File: src/rtl/multicycle_core_ctrl.sv
// Multicycle control FSM: sequences fetch/decode/execute/mem/writeback,
// owns the PC and IR, bounds memory waits and parks in a sticky fault state.
module multicycle_core_ctrl #(
  parameter int              PC_W     = 32,
  parameter int              XLEN     = 64,
  parameter logic [PC_W-1:0] RESET_PC = '0,
  parameter int              MAX_WAIT = 15
) (
  input  logic            clk,
  input  logic            rst,
  output logic            imem_req,
  output logic [PC_W-1:0] imem_addr,
  input  logic            imem_ready,
  input  logic [31:0]     imem_rdata,
  output logic            dmem_req,
  output logic            dmem_we,
  input  logic            dmem_ready,
  input  logic            alu_zero,
  input  logic [XLEN-1:0] imm,
  output logic [PC_W-1:0] pc,
  output logic [31:0]     ir,
  output logic [1:0]      alu_op,
  output logic            alu_src,
  output logic            reg_write,
  output logic            mem_to_reg,
  output logic [2:0]      state,
  output logic            retire,
  output logic            fault
);

  typedef enum logic [2:0] {
    S_FETCH     = 3'd0,
    S_DECODE    = 3'd1,
    S_EXECUTE   = 3'd2,
    S_MEM       = 3'd3,
    S_WRITEBACK = 3'd4,
    S_FAULT     = 3'd7
  } state_t;

  localparam logic [6:0]  OP_R      = 7'b0110011;
  localparam logic [6:0]  OP_I      = 7'b0010011;
  localparam logic [6:0]  OP_LOAD   = 7'b0000011;
  localparam logic [6:0]  OP_STORE  = 7'b0100011;
  localparam logic [6:0]  OP_BRANCH = 7'b1100011;
  localparam logic [31:0] NOP_INSN  = 32'h0000_0013;
  // Last counter value at which a still-low ready forces the fault.
  localparam logic [7:0]  WAIT_LAST = 8'(MAX_WAIT - 1);

  state_t          state_reg;
  logic [PC_W-1:0] pc_reg;
  logic [31:0]     ir_reg;
  logic [7:0]      wait_cnt_reg;
  logic            imem_req_reg;
  logic            dmem_req_reg;
  logic            dmem_we_reg;
  logic            reg_write_reg;
  logic            mem_to_reg_reg;
  logic            retire_reg;
  logic            fault_reg;

  logic [6:0]      opcode;
  logic            is_r, is_i, is_load, is_store, is_branch, is_legal;
  logic [PC_W-1:0] pc_plus4;
  logic [PC_W-1:0] branch_target;

  assign opcode    = ir_reg[6:0];
  assign is_r      = (opcode == OP_R);
  assign is_i      = (opcode == OP_I);
  assign is_load   = (opcode == OP_LOAD);
  assign is_store  = (opcode == OP_STORE);
  assign is_branch = (opcode == OP_BRANCH);
  assign is_legal  = is_r | is_i | is_load | is_store | is_branch;

  always_comb begin
    alu_op = 2'b00;
    if (is_branch)
      alu_op = 2'b01;
    else if (is_r || is_i)
      alu_op = 2'b10;
  end
  assign alu_src = is_i | is_load | is_store;

  assign pc_plus4      = pc_reg + PC_W'(4);
  assign branch_target = pc_reg + imm[PC_W-1:0];

  generate
    if (XLEN > PC_W) begin : g_imm_hi
      logic unused_imm_hi;
      assign unused_imm_hi = ^imm[XLEN-1:PC_W];
    end
  endgenerate

  always_ff @(posedge clk or negedge rst) begin
    if (!rst) begin
      state_reg      <= S_FETCH;
      pc_reg         <= RESET_PC;
      ir_reg         <= NOP_INSN;
      wait_cnt_reg   <= '0;
      imem_req_reg   <= 1'b1;
      dmem_req_reg   <= 1'b0;
      dmem_we_reg    <= 1'b0;
      reg_write_reg  <= 1'b0;
      mem_to_reg_reg <= 1'b0;
      retire_reg     <= 1'b0;
      fault_reg      <= 1'b0;
    end else begin
      // Pulsed outputs default low; the transitions below raise them.
      retire_reg     <= 1'b0;
      reg_write_reg  <= 1'b0;
      mem_to_reg_reg <= 1'b0;
      case (state_reg)
        S_FETCH: begin
          if (imem_ready) begin
            ir_reg       <= imem_rdata;
            imem_req_reg <= 1'b0;
            state_reg    <= S_DECODE;
          end else if (wait_cnt_reg == WAIT_LAST) begin
            imem_req_reg <= 1'b0;
            fault_reg    <= 1'b1;
            state_reg    <= S_FAULT;
          end else begin
            wait_cnt_reg <= wait_cnt_reg + 8'd1;
          end
        end
        S_DECODE: begin
          if (is_legal) begin
            state_reg <= S_EXECUTE;
          end else begin
            fault_reg <= 1'b1;
            state_reg <= S_FAULT;
          end
        end
        S_EXECUTE: begin
          if (is_load || is_store) begin
            dmem_req_reg <= 1'b1;
            dmem_we_reg  <= is_store;
            wait_cnt_reg <= '0;
            state_reg    <= S_MEM;
          end else if (is_branch) begin
            if (alu_zero && (branch_target[1:0] != 2'b00)) begin
              fault_reg <= 1'b1;
              state_reg <= S_FAULT;
            end else begin
              pc_reg       <= alu_zero ? branch_target : pc_plus4;
              retire_reg   <= 1'b1;
              imem_req_reg <= 1'b1;
              wait_cnt_reg <= '0;
              state_reg    <= S_FETCH;
            end
          end else begin
            reg_write_reg <= 1'b1;
            state_reg     <= S_WRITEBACK;
          end
        end
        S_MEM: begin
          if (dmem_ready) begin
            dmem_req_reg <= 1'b0;
            dmem_we_reg  <= 1'b0;
            if (is_store) begin
              pc_reg       <= pc_plus4;
              retire_reg   <= 1'b1;
              imem_req_reg <= 1'b1;
              wait_cnt_reg <= '0;
              state_reg    <= S_FETCH;
            end else begin
              reg_write_reg  <= 1'b1;
              mem_to_reg_reg <= 1'b1;
              state_reg      <= S_WRITEBACK;
            end
          end else if (wait_cnt_reg == WAIT_LAST) begin
            dmem_req_reg <= 1'b0;
            dmem_we_reg  <= 1'b0;
            fault_reg    <= 1'b1;
            state_reg    <= S_FAULT;
          end else begin
            wait_cnt_reg <= wait_cnt_reg + 8'd1;
          end
        end
        S_WRITEBACK: begin
          pc_reg       <= pc_plus4;
          retire_reg   <= 1'b1;
          imem_req_reg <= 1'b1;
          wait_cnt_reg <= '0;
          state_reg    <= S_FETCH;
        end
        S_FAULT: begin
          fault_reg <= 1'b1;
        end
        default: begin
          imem_req_reg <= 1'b0;
          dmem_req_reg <= 1'b0;
          dmem_we_reg  <= 1'b0;
          fault_reg    <= 1'b1;
          state_reg    <= S_FAULT;
        end
      endcase
    end
  end

  assign state      = state_reg;
  assign pc         = pc_reg;
  assign imem_addr  = pc_reg;
  assign ir         = ir_reg;
  assign imem_req   = imem_req_reg;
  assign dmem_req   = dmem_req_reg;
  assign dmem_we    = dmem_we_reg;
  assign reg_write  = reg_write_reg;
  assign mem_to_reg = mem_to_reg_reg;
  assign retire     = retire_reg;
  assign fault      = fault_reg;

endmodule

File: config.mk
export PLATFORM = ihp-sg13g2
export DESIGN_NAME = multicycle_core_ctrl
export DESIGN_NICKNAME = d
export VERILOG_FILES = /design/src/rtl/multicycle_core_ctrl.sv
export SDC_FILE = /design/constraint.sdc
export NUM_CORES = 1
export LEC_CHECK = 0
export BUFFER_PORTS_ARGS = -buffer_cell sg13g2_buf_2
export CAP_MARGIN = 5
export CELL_PAD_IN_SITES_DETAIL_PLACEMENT = 0
export CELL_PAD_IN_SITES_GLOBAL_PLACEMENT = 2
export CORE_ASPECT_RATIO = 0.9
export CORE_UTILIZATION = 32
export DETAILED_ROUTE_END_ITERATION = 12
export PLACE_DENSITY_LB_ADDON = 0.1
export SYNTH_ARGS = -nofsm -noshare
export SYNTH_HDL_FRONTEND = slang
export SYNTH_SLANG_ARGS = --single-unit
File: constraint.sdc
create_clock -name clk -period 2.3 [get_ports clk]
set_input_delay 0.115 -clock clk [delete_from_list [all_inputs] [get_ports clk]]
set_output_delay 0.115 -clock clk [all_outputs]
set_load 0.02 [all_outputs]
==> results.cfg, run 1 <==
[sta]
max_freq_mhz = 455
post-route-period-util_pct = 95.5
fin_tns_setup_ps = 0
drv_fanout = 1
drv_slew = 0
fin_crit_ps = 2200
tightest_slew_ps = 284
worst_clock_skew_ps = 30.9
slew_headroom_pct = 88.7
setup_viol = 0
rsz0062_at_grt = yes
fin_ws_ps = 103
hold_slack_ps = 34.1
hold_viol_final = 0

[setup_path]
startpoint_type = flip-flop
endpoint_kind = flip-flop
crit_path_end = imem_addr[27]$_DFFE_PN0P_
arrival_ps = 2360
r2r.worst_path.cells = 16
cp-startpoint = imem_addr[1]$_DFFE_PN0P_
cp_max_fo = 6
crit_required_ps = 2460
reg2reg_from = imem_addr[1]$_DFFE_PN0P_
ff2ff_setup_slack_ps = 100
critPathKind = reg -> reg
reg2reg_to = imem_addr[27]$_DFFE_PN0P_

[hold_path]
hp-class = in -> reg
holdCritStartpoint = dmem_ready

[synthesis]
synth_common_cells = dfrbpq_1, o21ai_1, buf_1
synth_ff_type = dfrbpq_1
synth_largest_area_cell = dfrbpq_1
syn_inst = 739
synth_fp_nets = 840
ys_top_cells_by_area = dfrbpq_1, o21ai_1, mux2_1
yosys_warnings = 1
ys_ff_latch = 82
yosys.area.top_type_share_pct = 37.6
synth_seq_area_share_pct = 37.6
syn-mean-instance-area_um2 = 14.5
netlist_area_um2 = 10700
yosys.cell_types.count = 39
yosysMostFrequentCell = dfrbpq_1

[cts]
cts_root_buf = buf_8
numCtsBuffers = 17
cts.sinks = 82
clkLatencyLatePin_ps = 310
h-tree-depth = 4
cts_tree = done
clkTransAtPathRegs_ps = 30
clockBufferDepth = 2

[cells_and_area]
nFillCells = 2082
instances_no_fill = 986
antenna_cells = 0
drive_above_1_share_pct = 23.8
nNetsFinal = 1075
stdcell_area_um2 = 13600
areaGrowthSynthToFinish_pct = 27.3

[grt]
grt_max_degree = 17
track_usage_pct = 7.79
overflow = 0
grt_pass1_vias = 6066
grt_pass1_wl_um = 42300
antenna_found_initial = 0

[route]
drt_iter0_drc = 233
wl_um = 28300
drc = 0
postRouteAntennaNets = 0
via_per_inst = 6.00
dr.pass1.iters = 4
vias = 5915
wl_per_cell_um = 28.7

[placed_design]
place_hpwl_um = 22400
place.port_buffers = 177
dp_slack_ps = 5.13
gp_congestion = 0.505
dp.cells = 904
placed_cell_area_um2 = 12000

[run_status]
status = complete, but fails checks
violations = fanout limit

[die]
rows = 45
die_width_um = 228
die_h_um = 208
taps = 0
initial_core_util_pct = 32.7
io_pins = 210
die-area_um2 = 47400
coreArea_um2 = 32700

[power]
netSwitchingPower_uw = 2870
power_frac_seq_pct = 37.8
swShare_pct = 35.7
peakVddDrop_mv = 10.8
pwr-share-comb_pct = 42.4
pwr-share-clk_pct = 19.7
p_int_uw = 5150
powerDensity_nw_per_um2 = 589
p_leak_uw = 1.26

[flow_run]
cap_violations = 0
## critical path, stage by stage, from the launching register on
cell and delay [ps]:
dfrbpq_1 180, or2_1 140, nand4_1 60, nand4_1 110, buf_2 110, a221oi_1 130, buf_2 140, o21ai_1 80
buf_2 110, nand4_1 50, and4_2 220, a21o_1 130, nand3_1 90, a21o_1 160, xnor2_1 140, or4_1 180
nand3_1 40
## layer usage
metal / track usage, % / wire length (um) / vias up / share of wire [%]
Metal5: 0 / 0 / - / 0
Metal4: 0 / 450 / 0 / 1.6
Metal3: 13.0 / 12900 / 86 / 46
Metal2: 18.8 / 14900 / 2765 / 53
Metal1: - / - / 3064 / -
## power groups by stage
stage	Clock, uW	Combinational, uW	Sequential [uW]
floorplan	0	2130	3200
global placement	0	3280	3040
detailed placement	0	3280	3050
CTS	1610	3330	3040
global route	1690	3750	3100
finish	1580	3400	3030
## worst min path at each step
| stage | end | depth (start not counted) |
|---|---|---|
| global route | mem_to_reg$_DFF_PN0_ | 2 |
| global placement | ir[1]$_DFFE_PN1P_ | 2 |
| finish | mem_to_reg$_DFF_PN0_ | 2 |
| detailed placement | ir[0]$_DFFE_PN1P_ | 2 |
| CTS | ir[9]$_DFFE_PN0P_ | 2 |
| floorplan | ir[1]$_DFFE_PN1P_ | 1 |
## timing repair
| action | CTS | global route |
|---|---|---|
| setup endpoints to repair | 0 | 12 |
| hold buffers | 28 | 4 |
| endpoints found under the hold margin | 28 | 4 |
| setup buffers | 0 | 19 |
| resized for setup | 0 | 24 |
## cells in the final DEF (no fill, tap or decap), types with 8 or more instances in the layout
cell type      Yosys  final
buf_2              9    184
buf_1             60     85
dfrbpq_1          82     76
o21ai_1           69     69
nand2_1           57     57
nor2_1            59     57
inv_1             38     52
a21oi_1           49     44
xnor2_1           37     37
mux2_1            33     33
dlygate4sd3_1      0     32
nand3_1           24     24
and2_1            22     22
xor2_1            21     21
or2_1             17     17
nand4_1           17     17
buf_16             1     16
nor3_1            17     13
nor4_1            17     13
and4_1            12     11
a22oi_1           11     11
a21o_1            10     10
nand2b_1           9      9
a221oi_1           9      9
nor2b_1            8      8
and3_1             8      8
## cell type report
| class | count | area [um2] | share of cell area, % |
|---|---|---|---|
| sequential | 82 | 4030 | 29.6 |
| multi-input combinational | 532 | 5720 | 42.1 |
| timing repair buffer | 301 | 2810 | 20.6 |
| clock inverter | 14 | 76.2 | 0.560 |
| clock buffer | 17 | 749 | 5.51 |
| inverter | 40 | 221 | 1.63 |
## cell families (layout without fill, tap and decap cells)
kind of cell	Yosys count	after routing	synth area share, %
DFF	82	82	37.6
and+or+nand+nor	292	292	25.4
xor gates and xnor gates	58	58	7.88
muxes	33	33	5.60
buffers and inverters	125	372	9.88
AOI/OAI and AO/OA	149	149	13.7
## through the flow
step,power [uW],utilization [%]
6_report,8020,41.7
5_1_grt,8540,41.7
4_1_cts,7980,40.7
3_5_place_dp,6330,36.7
3_3_place_gp,6310,36.7
2_1_floorplan,5330,-
(Power assumes the default switching activity.)
==> run 2, diff against run 1 <==
--- a/config.mk
+++ b/config.mk
@@ -8,9 +8,9 @@
 export BUFFER_PORTS_ARGS = -buffer_cell sg13g2_buf_2
 export CAP_MARGIN = 5
 export CELL_PAD_IN_SITES_DETAIL_PLACEMENT = 0
-export CELL_PAD_IN_SITES_GLOBAL_PLACEMENT = 2
+export CELL_PAD_IN_SITES_GLOBAL_PLACEMENT = 1
 export CORE_ASPECT_RATIO = 0.9
-export CORE_UTILIZATION = 32
+export CORE_UTILIZATION = 34
 export DETAILED_ROUTE_END_ITERATION = 12
 export PLACE_DENSITY_LB_ADDON = 0.1
 export SYNTH_ARGS = -nofsm -noshare
==> results.cfg, run 2 (synthesis gave the netlist of run 1 again) <==
[run_status]
status = complete, but fails checks
violations = fanout limit, setup timing

[route]
wl_per_cell_um = 27.8
via_per_inst = 5.90
dr.pass1.iters = 4
postRouteAntennaNets = 0
drc = 0
vias = 5788
drt_iter0_drc = 321
wl_um = 27300

[setup_path]
cp_cell_sequence = o21ai_1 -> nand4_1 -> a221oi_1 -> buf_2 -> buf_1 -> o21ai_1 -> buf_2 -> nand4_1 -> and4_2 -> a21o_1 -> nand3_1 -> a21o_1 -> buf_1 -> a21o_1 -> a22oi_1 -> xnor2_1
reg2reg_to = imem_addr[31]$_DFFE_PN0P_
cp_common_cell = a21o_1
endpoint_kind = flip-flop
crit_path_top_delay_cell = a221oi_1
startpoint_type = flip-flop
cpPeakStageDelay_ps = 240
crit_required_ps = 2480
ff2ff_setup_slack_ps = -9
critPathKind = reg -> reg
reg2reg_from = imem_addr[2]$_DFFE_PN0P_
r2r.worst_path.cells = 16
cp_max_fo = 8
arrival_ps = 2480

[cts]
h-tree-depth = 4
clockBufferDepth = 2
cts_root_buf = buf_8
numCtsBuffers = 17
cts_tree = done
clkTransAtPathRegs_ps = 30
clkLatencyLatePin_ps = 300
cts.sinks = 82

[placed_design]
gp_congestion = 0.521
place.port_buffers = 177
dp.cells = 902
place_hpwl_um = 21600

[grt]
grt_max_degree = 17
overflow = 0
grt_pass1_wl_um = 41700
track_usage_pct = 7.94
antenna_found_initial = 0
grt_pass1_vias = 6080

[die]
io_pins = 210
die-area_um2 = 45100
rows = 44
initial_core_util_pct = 34.5
coreArea_um2 = 31000
taps = 0
die_h_um = 203
die_width_um = 222

[sta]
drv_fanout = 1
post-route-period-util_pct = 100
worst_clock_skew_ps = 17.3
max_freq_mhz = 433
setup_viol = 1
slew_headroom_pct = 86.7
hold_slack_ps = 19.6
tightest_slew_ps = 332
fin_ws_ps = -8.53
fin_crit_ps = 2310
hold_viol_final = 0
rsz0062_at_grt = yes
drv_slew = 0
fin_tns_setup_ps = -8.53

[cells_and_area]
final_cell_mix = buf_2, buf_1, dfrbpq_1
nFillCells = 1980
areaGrowthSynthToFinish_pct = 26.9
drive_above_1_share_pct = 24.6
nNetsFinal = 1070
instances_no_fill = 981
final_common_cell = buf_2
antenna_cells = 0

[flow_run]
cap_violations = 0

[power]
p_leak_uw = 1.16
peakVddDrop_mv = 8.18
powerDensity_nw_per_um2 = 590

[hold_path]
hp-class = in -> reg
hold_depth = 2
hold_path_end = ir[27]$_DFFE_PN0P_
holdCritStartpoint = imem_rdata[27]
## run 2: how the worst max path moves through the flow
stage                           endpoint                     start  cells past startpoint
2_1_floorplan  imem_addr[29]$_DFFE_PN0P_  imem_addr[2]$_DFFE_PN0P_                     14
3_3_place_gp   imem_addr[30]$_DFFE_PN0P_                    imm[1]                     16
3_5_place_dp   imem_addr[24]$_DFFE_PN0P_  imem_addr[7]$_DFFE_PN0P_                     15
4_1_cts        imem_addr[15]$_DFFE_PN0P_  imem_addr[1]$_DFFE_PN0P_                     15
5_1_grt        imem_addr[25]$_DFFE_PN0P_  imem_addr[1]$_DFFE_PN0P_                     16
6_report       imem_addr[31]$_DFFE_PN0P_  imem_addr[2]$_DFFE_PN0P_                     16
## run 2: where the power goes
group          internal, uW  switching [uW]  total, uW
Clock                  1060             502       1560
Combinational          1420            1970       3390
Sequential             2690             371       3060
## run 2: metrics by stage
step | util, % | setup WS (ps) | cell area [um2] | power, uW
floorplan | - | 201 | 10700 | 5330
global placement | 38.7 | 8.16 | 12000 | 6270
detailed placement | 38.7 | -38.1 | 12000 | 6300
CTS | 42.8 | 6.59 | 13300 | 7940
global route | 43.8 | -210 | 13600 | 8500
finish | 43.8 | -8.53 | 13600 | 8010
## run 2: layer usage
metal   part of all wire [%]  track usage (%)  vias up  wire (um)
Metal1                     -                -     3053          -
Metal2                    56             19.7     2670      15300
Metal3                    43             12.6       65      11700
Metal4                   1.2                0        0        336
Metal5                     0                0        -          0
## run 2: layout make-up
| class | instances | area (um2) | area share, % |
|---|---|---|---|
| flip-flops and latches | 82 | 4030 | 29.7 |
| clock buffers | 17 | 749 | 5.53 |
| clock inverters | 14 | 76.2 | 0.562 |
| repair buffers | 296 | 2750 | 20.3 |
| multi-input cells | 532 | 5740 | 42.3 |
| inverters | 40 | 221 | 1.63 |
## run 2: worst max-delay path: cells and delay by family, from the launching register on
family,cells,cell delay [ps]
DFF,1,230
xor gates and xnor gates,1,110
buffers and inverters,4,390
and+or+nand+nor,4,560
AOI/OAI and AO/OA,7,900
## run 2: repair_timing
item	4_1_cts	5_1_grt
setup endpoints to repair	9	13
gates resized for setup	3	25
setup buffers	2	17
hold endpoints to repair	26	3
pin swaps	5	25
hold buffers	26	3
==> run 3, diff against run 2 <==
--- a/config.mk
+++ b/config.mk
@@ -10,6 +10,7 @@
 export CELL_PAD_IN_SITES_DETAIL_PLACEMENT = 0
 export CELL_PAD_IN_SITES_GLOBAL_PLACEMENT = 1
 export CORE_ASPECT_RATIO = 0.9
+export CORE_MARGIN = 30
 export CORE_UTILIZATION = 34
 export DETAILED_ROUTE_END_ITERATION = 12
 export PLACE_DENSITY_LB_ADDON = 0.1
==> results.cfg, run 3 (synthesis gave the netlist of run 1 again) <==
[run_status]
status = complete, but fails checks
violations = fanout limit

[grt]
track_usage_pct = 6.75
grt_pass1_wl_um = 43100
grt_pass1_vias = 6073
antenna_found_initial = 0
overflow = 0
grt_max_degree = 17

[cts]
h-tree-depth = 4
clkLatencyLatePin_ps = 300
cts_root_buf = buf_8
clockBufferDepth = 2
cts_tree = done
numCtsBuffers = 17
cts.sinks = 82
clkTransAtPathRegs_ps = 30

[die]
die_width_um = 247
io_pins = 210
die_h_um = 228
initial_core_util_pct = 34.5
die-area_um2 = 56300
coreArea_um2 = 31000
taps = 0
rows = 44

[cells_and_area]
final_cell_mix = buf_2, dfrbpq_1, buf_1
final_common_cell = buf_2
instances_no_fill = 981
drive_above_1_share_pct = 23.0
areaGrowthSynthToFinish_pct = 26.7
antenna_cells = 0
nFillCells = 1945
nNetsFinal = 1070

[route]
vias = 5860
drt_iter0_drc = 298
wl_um = 29100
wl_per_cell_um = 29.7
via_per_inst = 5.97
dr.pass1.iters = 4
drc = 0
postRouteAntennaNets = 0

[placed_design]
place_hpwl_um = 23300
place.port_buffers = 177
dp.cells = 908
gp_congestion = 0.561
dp_slack_ps = -19.7

[sta]
post-route-period-util_pct = 97.0
worst_clock_skew_ps = 4.40
fin_crit_ps = 2230
drv_slew = 0
setup_viol = 0
fin_tns_setup_ps = 0
hold_viol_final = 0
tightest_slew_ps = 410
max_freq_mhz = 448
drv_fanout = 1
rsz0062_at_grt = yes
hold_slack_ps = 34.3
slew_headroom_pct = 83.7
fin_ws_ps = 69.5

[setup_path]
startpoint_type = flip-flop
crit_required_ps = 2480
critPathKind = reg -> reg
endpoint_kind = flip-flop
reg2reg_from = imem_addr[1]$_DFFE_PN0P_
cp-startpoint = imem_addr[1]$_DFFE_PN0P_
arrival_ps = 2410
cp_max_fo = 5

[hold_path]
hp-class = in -> reg
holdCritStartpoint = dmem_ready

[power]
p_int_uw = 5150
netSwitchingPower_uw = 2880
powerDensity_nw_per_um2 = 593
power_frac_seq_pct = 37.8
peakVddDrop_mv = 8.71
swShare_pct = 35.9
pwr-share-clk_pct = 19.7
p_leak_uw = 1.17
pwr-share-comb_pct = 42.5

[flow_run]
cap_violations = 0
run 3: critical path, stage by stage, from the launching register on:
cell      delay [ps]
dfrbpq_2         190
or2_1            130
nand4_1           70
nand4_1          150
a221oi_1         250
buf_8            140
o21ai_1          120
buf_1            100
nand4_1           40
and4_2           220
a21o_1           130
nand3_1           90
a21o_1           150
xnor2_1          120
or4_1            170
nand3_1           40
run 3: per-layer routing:
layer	share of wire (%)	vias to the layer above	track usage (%)	routed length, um
Metal1	-	3052	-	-
Metal2	53	2723	16.7	15400
Metal3	45	85	11.0	13100
Metal4	1.9	0	0.0155	565
Metal5	0	-	0	0
run 3: power by group through the flow:
stage / Sequential, uW / Clock, uW / Combinational, uW
after floorplan: 3200 / 0 / 2130
after global placement: 3030 / 0 / 3330
after detailed placement: 3050 / 0 / 3330
after CTS: 3030 / 1620 / 3400
after global routing: 3100 / 1680 / 3760
final: 3030 / 1580 / 3410
run 3: layout make-up:
cell class                 instances  area [um2]  share of cell area (%)
clock inverter                    14        76.2                   0.563
inverter                          40         221                    1.64
multi-input combinational        532        5670                    41.9
timing repair buffer             296        2790                    20.6
sequential                        82        4020                    29.7
clock buffer                      17         749                    5.54
run 3: worst paths after layout:
check	slack (ps)	end	cells after the start
worst max-delay path	70	imem_addr[27]$_DFFE_PN0P_	15
max in group asynchronous	1530	ir[1]$_DFFE_PN1P_	4
worst min register to register	290	dmem_we$_DFFE_PN0P_	2
min in group asynchronous	50	imem_addr[21]$_DFFE_PN0P_	1
worst max register to register	70	imem_addr[27]$_DFFE_PN0P_	15
worst min-delay path	30	mem_to_reg$_DFF_PN0_	2
run 3: stage by stage:
stage / total power [uW] / utilization, % / area [um2]
after global routing: 8530 / 43.7 / 13500
after CTS: 8050 / 43.3 / 13400
after detailed placement: 6380 / 38.9 / 12100
final: 8030 / 43.7 / 13500
after floorplan: 5330 / - / 10700
after global placement: 6350 / 38.9 / 12100
run 3: what timing repair did:
item	4_1_cts	5_1_grt
setup buffers	0	10
endpoints found under the hold margin	31	1
setup endpoints to repair	1	9
pin swaps	1	19
gates resized for setup	2	11
hold buffers	31	1
